[config.mk]
export PLATFORM = asap7
export DESIGN_NAME = rca4_seq_adder_ctrl
export DESIGN_NICKNAME = d
export VERILOG_FILES = /design/src/rtl/rca4_seq_adder_ctrl.sv
export SDC_FILE = /design/constraint.sdc
export NUM_CORES = 1
export LEC_CHECK = 0
export BUFFER_PORTS_ARGS = -buffer_cell BUFx4_ASAP7_75t_R
export CAP_MARGIN = 30
export CELL_PAD_IN_SITES_DETAIL_PLACEMENT = 1
export CELL_PAD_IN_SITES_GLOBAL_PLACEMENT = 1
export CORE_MARGIN = 1.5
export CORE_UTILIZATION = 46
export CORNER = BC
export DETAILED_ROUTE_END_ITERATION = 16
export PLACE_DENSITY = 0.84
export SLEW_MARGIN = 20
export SYNTH_ARGS = -nofsm -noshare
export SYNTH_HDL_FRONTEND = slang
export SYNTH_SLANG_ARGS = --single-unit
export TNS_END_PERCENT = 30
[constraint.sdc]
# times in ps, capacitances in fF
create_clock -name clk -period 383 [get_ports clk]
set_clock_uncertainty 20 [all_clocks]
set_input_delay 19.15 -clock clk [delete_from_list [all_inputs] [get_ports clk]]
set_output_delay 19.15 -clock clk [all_outputs]
set_load 2 [all_outputs]
[src/rtl/rca4_seq_adder_ctrl.sv]
// Wide adder built by stepping a single 4-bit ripple-carry adder across the operand nibbles,
// LSB first, with the inter-nibble carry held in a register.

module rca4 (
    input  logic [3:0] a,
    input  logic [3:0] b,
    input  logic       cin,
    output logic [3:0] s,
    output logic       cout
);
    logic c1, c2, c3;

    assign s[0] = a[0] ^ b[0] ^ cin;
    assign c1   = (a[0] & b[0]) | (a[0] & cin) | (b[0] & cin);
    assign s[1] = a[1] ^ b[1] ^ c1;
    assign c2   = (a[1] & b[1]) | (a[1] & c1) | (b[1] & c1);
    assign s[2] = a[2] ^ b[2] ^ c2;
    assign c3   = (a[2] & b[2]) | (a[2] & c2) | (b[2] & c2);
    assign s[3] = a[3] ^ b[3] ^ c3;
    assign cout = (a[3] & b[3]) | (a[3] & c3) | (b[3] & c3);
endmodule

// state | meaning
// IDLE  | waiting for start; operands latched when it arrives
// ADD   | one nibble summed per clock, carry kept in carry_q
// DONE  | result valid, done pulse; start here chains the next add
module rca4_seq_adder_ctrl #(
    parameter int NIBBLES = 4
) (
    input  logic                 clk,
    input  logic                 rst_n,
    input  logic                 start,
    input  logic [4*NIBBLES-1:0] A,
    input  logic [4*NIBBLES-1:0] B,
    input  logic                 Cin,
    output logic                 busy,
    output logic                 done,
    output logic [4*NIBBLES-1:0] S,
    output logic                 Cout,
    output logic                 ovfl
);
    localparam int W  = 4 * NIBBLES;
    localparam int CW = $clog2(NIBBLES);
    localparam logic [CW-1:0] LAST = CW'(NIBBLES - 1);

    typedef enum logic [1:0] {
        IDLE = 2'd0,
        ADD  = 2'd1,
        DONE = 2'd2
    } state_t;

    state_t        state;
    logic [W-1:0]  a_q;
    logic [W-1:0]  b_q;
    logic          carry_q;
    logic [CW-1:0] cnt;
    logic [3:0]    nib_a;
    logic [3:0]    nib_b;
    logic [3:0]    rca_s;
    logic          rca_cout;

    always_comb begin
        nib_a = '0;
        nib_b = '0;
        for (int i = 0; i < NIBBLES; i++) begin
            if (cnt == CW'(i)) begin
                nib_a = a_q[4*i +: 4];
                nib_b = b_q[4*i +: 4];
            end
        end
    end

    rca4 u_rca4 (
        .a    (nib_a),
        .b    (nib_b),
        .cin  (carry_q),
        .s    (rca_s),
        .cout (rca_cout)
    );

    always_ff @(posedge clk or negedge rst_n) begin
        if (!rst_n) begin
            state   <= IDLE;
            a_q     <= '0;
            b_q     <= '0;
            carry_q <= 1'b0;
            cnt     <= '0;
            busy    <= 1'b0;
            done    <= 1'b0;
            S       <= '0;
            Cout    <= 1'b0;
            ovfl    <= 1'b0;
        end else begin
            case (state)
                IDLE: begin
                    done <= 1'b0;
                    if (start) begin
                        a_q     <= A;
                        b_q     <= B;
                        carry_q <= Cin;
                        cnt     <= '0;
                        busy    <= 1'b1;
                        state   <= ADD;
                    end else begin
                        busy <= 1'b0;
                    end
                end
                ADD: begin
                    for (int i = 0; i < NIBBLES; i++) begin
                        if (cnt == CW'(i)) S[4*i +: 4] <= rca_s;
                    end
                    carry_q <= rca_cout;
                    cnt     <= cnt + 1'b1;
                    if (cnt == LAST) begin
                        Cout  <= rca_cout;
                        // Signed overflow: like-signed operands giving an opposite-signed sum
                        ovfl  <= (a_q[W-1] == b_q[W-1]) && (rca_s[3] != a_q[W-1]);
                        busy  <= 1'b0;
                        done  <= 1'b1;
                        state <= DONE;
                    end
                end
                DONE: begin
                    done <= 1'b0;
                    if (start) begin
                        a_q     <= A;
                        b_q     <= B;
                        carry_q <= Cin;
                        cnt     <= '0;
                        busy    <= 1'b1;
                        state   <= ADD;
                    end else begin
                        busy  <= 1'b0;
                        state <= IDLE;
                    end
                end
                default: begin
                    busy  <= 1'b0;
                    done  <= 1'b0;
                    state <= IDLE;
                end
            endcase
        end
    end
endmodule

==> flow_summary.toml, run 1 <==
[clock_network]
clk_pin_slew_worst_paths_ps = 23
cts_root_buf = "BUFx2"
cts_tree = "built"
cts.htree.levels = 3
cts_resized = 0
clock_sinks = 57
hold_buffers = 101
numCtsBuffers = 9
postCtsSetupBuffers = 0
cts_buffer_depth = 2
clk_latency_ps = 46

[worst_setup_path]
worstSetupPathType = "flop to flop"
required_ps = 394
crit_fanout = 15
endpoint_kind = "flop"
rrSetupSlack_ps = 26
arrival_ps = 368
start_kind = "flop"
ff2ff_path_depth = 12
r2r-end = "ovfl"
regToRegStartpoint = "cnt[1]"
startpoint = "cnt[1]"

[drt]
wl_m4_um = 101
wl_per_cell_um = 2.01
ant_nets = 0
m2_length_um = 397
wl_um = 1150
route.vias.total = 3583
wl_m3_um = 610
drt_pass1_iterations = 3
dr.max_layer_used = "M5"
drc = 0
via_per_inst = 6.26
drtIter0Drc = 103

[timing]
holdWs_ps = 6.85
relSlewSlack_pct = 42.7
tns_ps = 0
worst_pin_slew_ps = 183
drv_slew = 0
rsz0062_at_grt = "false"
fin_crit_sh_pct = 93.2
period_needed_ps = 357
finalSetupViolCount = 0
max_freq_mhz = 2800
hold_viol_final = 0

[global_route]
first_global_vias = 3508
grt_pass1_wl_um = 1850
grt_max_degree = 58
grt.total_usage_pct = 8.99
overflow = 0

[job]
max-cap-violations = 0

[power]
ir_drop_uv = 7370
power_leakage_nw = 29.2
power_density_nw_per_um2 = 25800

[cells_and_area]
nFillCells = 743
seq_area_um2 = 21.6
drive_gt1_share_pct = 44.4
final_util_pct = 66.4
antennaDiodeCount = 0
multi_input_area_um2 = 17.0
area_delta_synth_final_pct = 41.3
nNetsFinal = 537
stdcell_count = 572

[placement]
dp.cells = 453
dp_hpwl_um = 665
io_buffers = 55
gp_congestion = 0.554

[synth]
syn_area_per_cell_um2 = 0.148
synthArstFlopShare_pct = 100
yosysWarnings = 1
yosysSeqAreaShare_pct = 50.6
synth_cells = 288
synth_seq_cells = 57
synth_flop_cell = "DFFASRHQNx1"
netlist_area_um2 = 42.7
synthDistinctLibCells = 29

[floorplanning]
rows = 35
ios = 56
die_h_um = 12.6
dieWidth_um = 12.6
initial_core_util_pct = 47.0
die_area_um2 = 160
coreArea_um2 = 90.8

[worst_hold_path]
holdCritPathClass = "input port to flop"
whs_path_depth = 5
min_to = "a_q[8]"
holdCritStartpoint = "A[8]"

[status]
status = "completed"
==> state kept, by name (all words and copies together) (netlist names) <==
register / count
Cout: 1
carry_q: 1
state: 2
done: 1
b_q: 16
busy: 1
ovfl: 1
cnt: 2
a_q: 16
S: 16
==> per-stage QoR <==
step                setup slack, ps  total power [W]  instance area [um^2]
finish                         25.9          0.00156                  60.3
global placement               46.7          0.00129                  51.2
global route                   15.9          0.00161                  60.3
floorplan                      29.5          0.00116                  45.1
detailed placement             39.6          0.00131                  51.2
CTS                            35.9          0.00153                  60.2
==> cell usage in the layout, fill, tap and decap left out, types with 2 or more instances in the layout <==
cell type | synthesis | routed
OA211x2 | 12 | 12
AND4x1 | 5 | 5
AO21x1 | 31 | 31
BUFx4 | 0 | 55
AO21x2 | 4 | 4
AOI21x1 | 8 | 8
FAx1 | 4 | 4
BUFx3 | 5 | 5
AND3x1 | 18 | 18
AO31x2 | 2 | 2
NOR2x1 | 11 | 11
OR4x1 | 3 | 3
BUFx2 | 12 | 115
NAND2x1 | 28 | 28
BUFx12 | 0 | 2
INVx1 | 42 | 42
OA21x2 | 19 | 19
TIEHIx1 | 1 | 57
DFFASRHQNx1 | 57 | 57
AND5x1 | 12 | 12
==> where the power goes <==
part           internal [W]  switching [W]  leakage, nW
clock network     0.0000888      0.0000832         1.18
logic              0.000449       0.000461         21.3
registers          0.000388      0.0000882         6.72
total              0.000926       0.000632         29.2
==> kinds of logic after synthesis <==
| family | Yosys count | synth area share, % |
|---|---|---|
| AO/OA/AOI/OAI | 80 | 20.0 |
| adder cells (fa/ha/maj) | 4 | 1.91 |
| buffers and inverters | 65 | 9.50 |
| AND/OR/NAND/NOR | 81 | 17.9 |
| flip-flops | 57 | 50.6 |
| other | 1 | 0.102 |
==> cells in the mapped netlist, types with 2 or more instances <==
library cell  count  area (um^2)
AO31x2            2        0.467
BUFx6f            4        0.583
AND4x1            5        0.510
AO21x2            4        0.408
NOR2x1           11        0.962
BUFx3             5        0.437
OR4x1             3        0.306
AO21x1           31         2.71
NAND2x1          28         2.45
INVx1            42         1.84
AND3x1           18         1.57
BUFx2            12        0.875
FAx1              4        0.816
OA21x2           19         1.94
OA211x2          12         1.40
AND5x1           12         1.40
AOI21x1           8        0.933
DFFASRHQNx1      57         21.6
==> how the worst max path moves through the flow <==
stage            to  slack, ps  depth (start not counted)
6_report       ovfl         26                         12
5_1_grt        ovfl         16                         12
4_1_cts        ovfl         36                         12
3_5_place_dp   ovfl         40                         12
3_3_place_gp   ovfl         47                         12
2_1_floorplan  ovfl         29                         12
==> critical path, stage by stage, from the launching register on <==
cell and delay, ps:
DFFASRHQNx1 45, INVx1 31, OA211x2 44, NOR2x1 13, FAx1 23, FAx1 21, INVx1 13, FAx1 24
FAx1 39, BUFx3 21, AND3x1 19, AO21x1 12, OA21x2 15
==> metal layers <==
| layer | vias up | track usage, % |
|---|---|---|
| M1 | 1325 | - |
| M2 | 1980 | 18.7 |
| M3 | 240 | 19.1 |
| M4 | 38 | 3.29 |
| M5 | 0 | 2.65 |
| M6 | 0 | 0 |
| M7 | - | 0 |
==> final cells by class <==
class / count / area share (%)
flip-flops and latches: 57 / 35.8
multi-input cells: 165 / 28.1
repair buffers: 164 / 22.7
tie cells: 57 / 4.13
well taps: 70 / 3.38
inverters: 43 / 3.14
clock buffers: 15 / 2.51
clock inverters: 1 / 0.121
(Power assumes the default switching activity.)
==> run 2: changes to the inputs <==
- CORE_UTILIZATION: 46 -> 45
- PLACE_DENSITY: 0.84 -> 0.82
==> run 2 against run 1 <==
Via count up 3.9%. Core utilization down 0.40 points. Combinational power up 2.2%. Worst hold slack about the same. Flip-flop and latch count unchanged. Worst setup slack better by 0.12 ps. Final cell count up 0.17%. Critical endpoint unchanged. Largest power group unchanged. Highest routed layer unchanged.
==> flow_summary.toml, run 2 (synthesized netlist as in run 1, its figures left out) <==
[status]
status = "completed"

[global_route]
grt_max_degree = 58
grt.total_usage_pct = 9.53
grt_pass1_wl_um = 1940
grt_busiest_layer = "M3"
gr-usage-m3_pct = 22.3
grtUsagem2_pct = 17.5
m4_usage_pct = 3.35
first_global_vias = 3632
overflow = 0

[clock_network]
cts_buffer_depth = 2
clock_sinks = 57
clk_latency_ps = 46
numCtsBuffers = 9
cts_tree = "built"
postCtsSetupBuffers = 0
clk_pin_slew_worst_paths_ps = 24
cts_root_buf = "BUFx2"
cts.htree.levels = 3

[cells_and_area]
antennaDiodeCount = 0
final_util_pct = 66.0
most-common-layout-cells = "115 x BUFx2, 57 x DFFASRHQNx1, 57 x TIEHIx1"
final_common_cell = "BUFx2"
drive_gt1_share_pct = 44.5
area_delta_synth_final_pct = 42.0
reg_top3 = "S: 16 flops, a_q: 16 flops, b_q: 16 flops"
nFillCells = 736
nNetsFinal = 538

[drt]
wl_per_cell_um = 2.32
drtIter0Drc = 97
ant_nets = 0
via_per_inst = 6.50
drt_pass1_iterations = 4
wl_m3_um = 759
route.vias.total = 3724
wl_um = 1330
wl_m4_um = 145
m2_length_um = 381
drc = 0

[power]
ir_drop_uv = 8560
power_density_nw_per_um2 = 26400
power_leakage_nw = 29.6

[timing]
hold_viol_final = 0
relSlewSlack_pct = 39.5
worst_pin_slew_ps = 194
drv_slew = 0
finalSetupViolCount = 0
holdWs_ps = 6.85
period_needed_ps = 357
fin_crit_sh_pct = 93.2
rsz0062_at_grt = "false"
max_freq_mhz = 2800
tns_ps = 0

[worst_setup_path]
cp_slowest_cell = "DFFASRHQNx1"
required_ps = 394
cp_slowest_stage_delay_ps = 49
critPathBufInv = 3
arrival_ps = 368
cp_cell_sequence = "BUFx6f -> NAND2x1 -> OA211x2 -> NOR2x1 -> FAx1 -> FAx1 -> INVx1 -> FAx1 -> FAx1 -> BUFx3 -> AND3x1 -> AO21x1 -> OA21x2"
crit_fanout = 33
path_common_cell = "FAx1"
crit_family = "adder cells"
endpoint_kind = "flop"
start_kind = "flop"
worstSetupPathType = "flop to flop"

[placement]
gp_congestion = 0.548
dp_hpwl_um = 655
io_buffers = 55

[floorplanning]
die_area_um2 = 162
die_h_um = 12.7
coreArea_um2 = 91.9
ios = 56
rows = 35
initial_core_util_pct = 46.5
dieWidth_um = 12.7

[job]
max-cap-violations = 0

[worst_hold_path]
holdCritPathClass = "input port to flop"
## run 2: final timing paths
check                        from      end  slack [ps]  depth (start not counted)
max                        cnt[0]     ovfl          26                         13
min                          A[0]   a_q[0]           7                          5
max reg2reg                cnt[0]     ovfl          26                         13
min reg2reg                  S[5]     S[5]          19                          1
max in group asynchronous   rst_n  b_q[11]         286                          3
min in group asynchronous   rst_n    S[14]          16                          3
## run 2: power by group
part           switching, W  internal [W]
clock             0.0000856      0.000111
combinational      0.000479      0.000451
sequential        0.0000883      0.000388
total              0.000653      0.000950
## run 2: final cells by class
class	count	area, um^2	area share, %
tie	57	2.49	4.11
timing repair buffer	165	13.8	22.8
inverter	43	1.90	3.13
multi-input combinational	165	17.0	28.0
clock buffer	16	1.81	2.98
tap	70	2.04	3.37
sequential	57	21.6	35.7
## run 2: stage by stage
| step | std cells | setup slack [ps] | total power, W | cell area (um^2) |
|---|---|---|---|---|
| after global placement | 454 | 52.7 | 0.00130 | 51.3 |
| after floorplan | 344 | 29.5 | 0.00116 | 45.1 |
| after detailed placement | 454 | 48.1 | 0.00131 | 51.3 |
| after CTS | 571 | 42.1 | 0.00156 | 60.5 |
| final | 573 | 26.0 | 0.00160 | 60.6 |
| after global routing | 573 | 19.3 | 0.00165 | 60.6 |
## run 2: timing repair
| item | CTS | global route |
|---|---|---|
| gates resized for setup | 0 | 0 |
| endpoints found under the hold margin | 92 | 2 |
| hold buffers | 101 | 2 |
## run 2: layer usage
layer / share of wire (%) / up-vias
M1: - / 1327
M2: 29 / 2009
M3: 57 / 345
M4: 11 / 43
M5: 3.2 / 0
M6: 0 / 0
M7: 0 / -
## run 2: worst reg2reg max path: stages (launching register included)
cell and delay (ps):
DFFASRHQNx1 49, BUFx6f 27, NAND2x1 15, OA211x2 29
NOR2x1 13, FAx1 23, FAx1 21, INVx1 12
FAx1 24, FAx1 42, BUFx3 22, AND3x1 19
AO21x1 12, OA21x2 15
==> run 3: changes to the inputs <==
- SETUP_SLACK_MARGIN: not set -> 50.0
==> run 3 against run 2 <==
Sequential share of layout area fell by 0.62 points. Combinational power up 5.5%. Via count grew 5.0%. Largest cell class unchanged. Highest routed layer is now M6.
==> flow_summary.toml, run 3 (synthesized netlist as in run 1, its figures left out) <==
[global_route]
grt.total_usage_pct = 9.24
first_global_vias = 3612
grt_max_degree = 58
grt_pass1_wl_um = 1910
overflow = 0

[job]
max-cap-violations = 0

[cells_and_area]
drive_gt1_share_pct = 45.9
area_delta_synth_final_pct = 44.5
nFillCells = 747
final_common_cell = "BUFx2"
multi_input_area_um2 = 17.0
nNetsFinal = 547
reg_top3 = "S: 16 flops, a_q: 16 flops, b_q: 16 flops"
seq_area_um2 = 21.6
antennaDiodeCount = 0
final_util_pct = 67.1
most-common-layout-cells = "114 x BUFx2, 57 x DFFASRHQNx1, 57 x TIEHIx1, 57 x BUFx4, 41 x INVx1"

[floorplanning]
coreArea_um2 = 91.9
dieWidth_um = 12.7
initial_core_util_pct = 46.5
die_area_um2 = 162
rows = 35
die_h_um = 12.7
ios = 56

[timing]
rsz0062_at_grt = "true"
tns_ps = 0
holdWs_ps = 5.39
hold_viol_final = 0
max_freq_mhz = 2950
fin_crit_sh_pct = 88.6
relSlewSlack_pct = 41.5
period_needed_ps = 340
worst_pin_slew_ps = 187
drv_slew = 0
finalSetupViolCount = 0

[clock_network]
cts.htree.levels = 3
clock_sinks = 57
clk_pin_slew_worst_paths_ps = 26
cts_buffer_depth = 2
cts_root_buf = "BUFx2"
clk_latency_ps = 47
numCtsBuffers = 9
cts_tree = "built"

[drt]
wl_per_cell_um = 2.43
drc = 0
wl_m4_um = 148
drt_pass1_iterations = 5
route.vias.total = 3909
via_per_inst = 6.72
wl_m3_um = 754
wl_um = 1410
ant_nets = 0
m2_length_um = 451
drtIter0Drc = 82

[placement]
dp_hpwl_um = 651
gp_congestion = 0.564
io_buffers = 55

[worst_setup_path]
endpoint_kind = "flop"
required_ps = 394
worstSetupPathType = "flop to flop"
crit_fanout = 6
arrival_ps = 350
rrSetupSlack_ps = 43
start_kind = "flop"

[power]
ir_drop_uv = 7410
power_leakage_nw = 30.5
power_density_nw_per_um2 = 26900

[worst_hold_path]
holdCritPathClass = "input port to flop"

[status]
status = "completed"
## run 3: layer usage
layer	vias to the layer above	track usage [%]	part of all wire, %
M1	1345	-	-
M2	2185	18.2	32
M3	327	20.6	53
M4	50	2.99	10
M5	2	3.05	4.1
M6	0	0	0.071
M7	-	0	0
## run 3: power breakdown
group | internal (W) | total, W | switching [W]
sequential | 0.000388 | 0.000477 | 0.0000890
clock | 0.000113 | 0.000198 | 0.0000849
combinational | 0.000481 | 0.000981 | 0.000501
## run 3: through the flow
step / instances / worst slack (ps) / cell area, um^2 / total power, W
after detailed placement: 452 / 47.2 / 51.1 / 0.00131
after global placement: 452 / 50.5 / 51.1 / 0.00129
after CTS: 577 / 51.3 / 61.2 / 0.00159
after global routing: 582 / 37.7 / 61.7 / 0.00170
after floorplan: 344 / 33.6 / 45.2 / 0.00116
final: 582 / 43.5 / 61.7 / 0.00166
## run 3: worst paths after layout
check	endpoint	from	cells past startpoint
min in group asynchronous	S[12]	rst_n	3
max	ovfl	cnt[1]	13
max in group asynchronous	a_q[15]	rst_n	3
max reg2reg	ovfl	cnt[1]	13
min reg2reg	S[5]	S[5]	1
min	a_q[9]	A[9]	5
## run 3: cell type report
class,instances,area share [%]
clock buffers,16,3.00
inverters,43,3.12
multi-input cells,165,27.6
flip-flops and latches,57,35.0
well taps,70,3.31
tie cells,57,4.04
repair buffers,174,23.9
## run 3: what timing repair did
action | in CTS | in global routing
setup buffers | 6 | 3
endpoints found under the setup margin | 4 | 7
endpoints found under the hold margin | 92 | 2
pin swaps | 4 | 4
hold buffers | 101 | 2
gates resized for setup | 5 | 1
gates cloned | 2 | 0
## run 3: worst max-delay path: stages, from the launching register on
cell and delay [ps]:
DFFASRHQNx1 51, BUFx3 18, INVx3 6, OA211x2 30
NOR2x2 11, FAx1 19, FAx1 22, INVx1 16
FAx1 26, FAx1 37, BUFx3 21, AND3x1 19
AO21x1 12, OA21x2 15
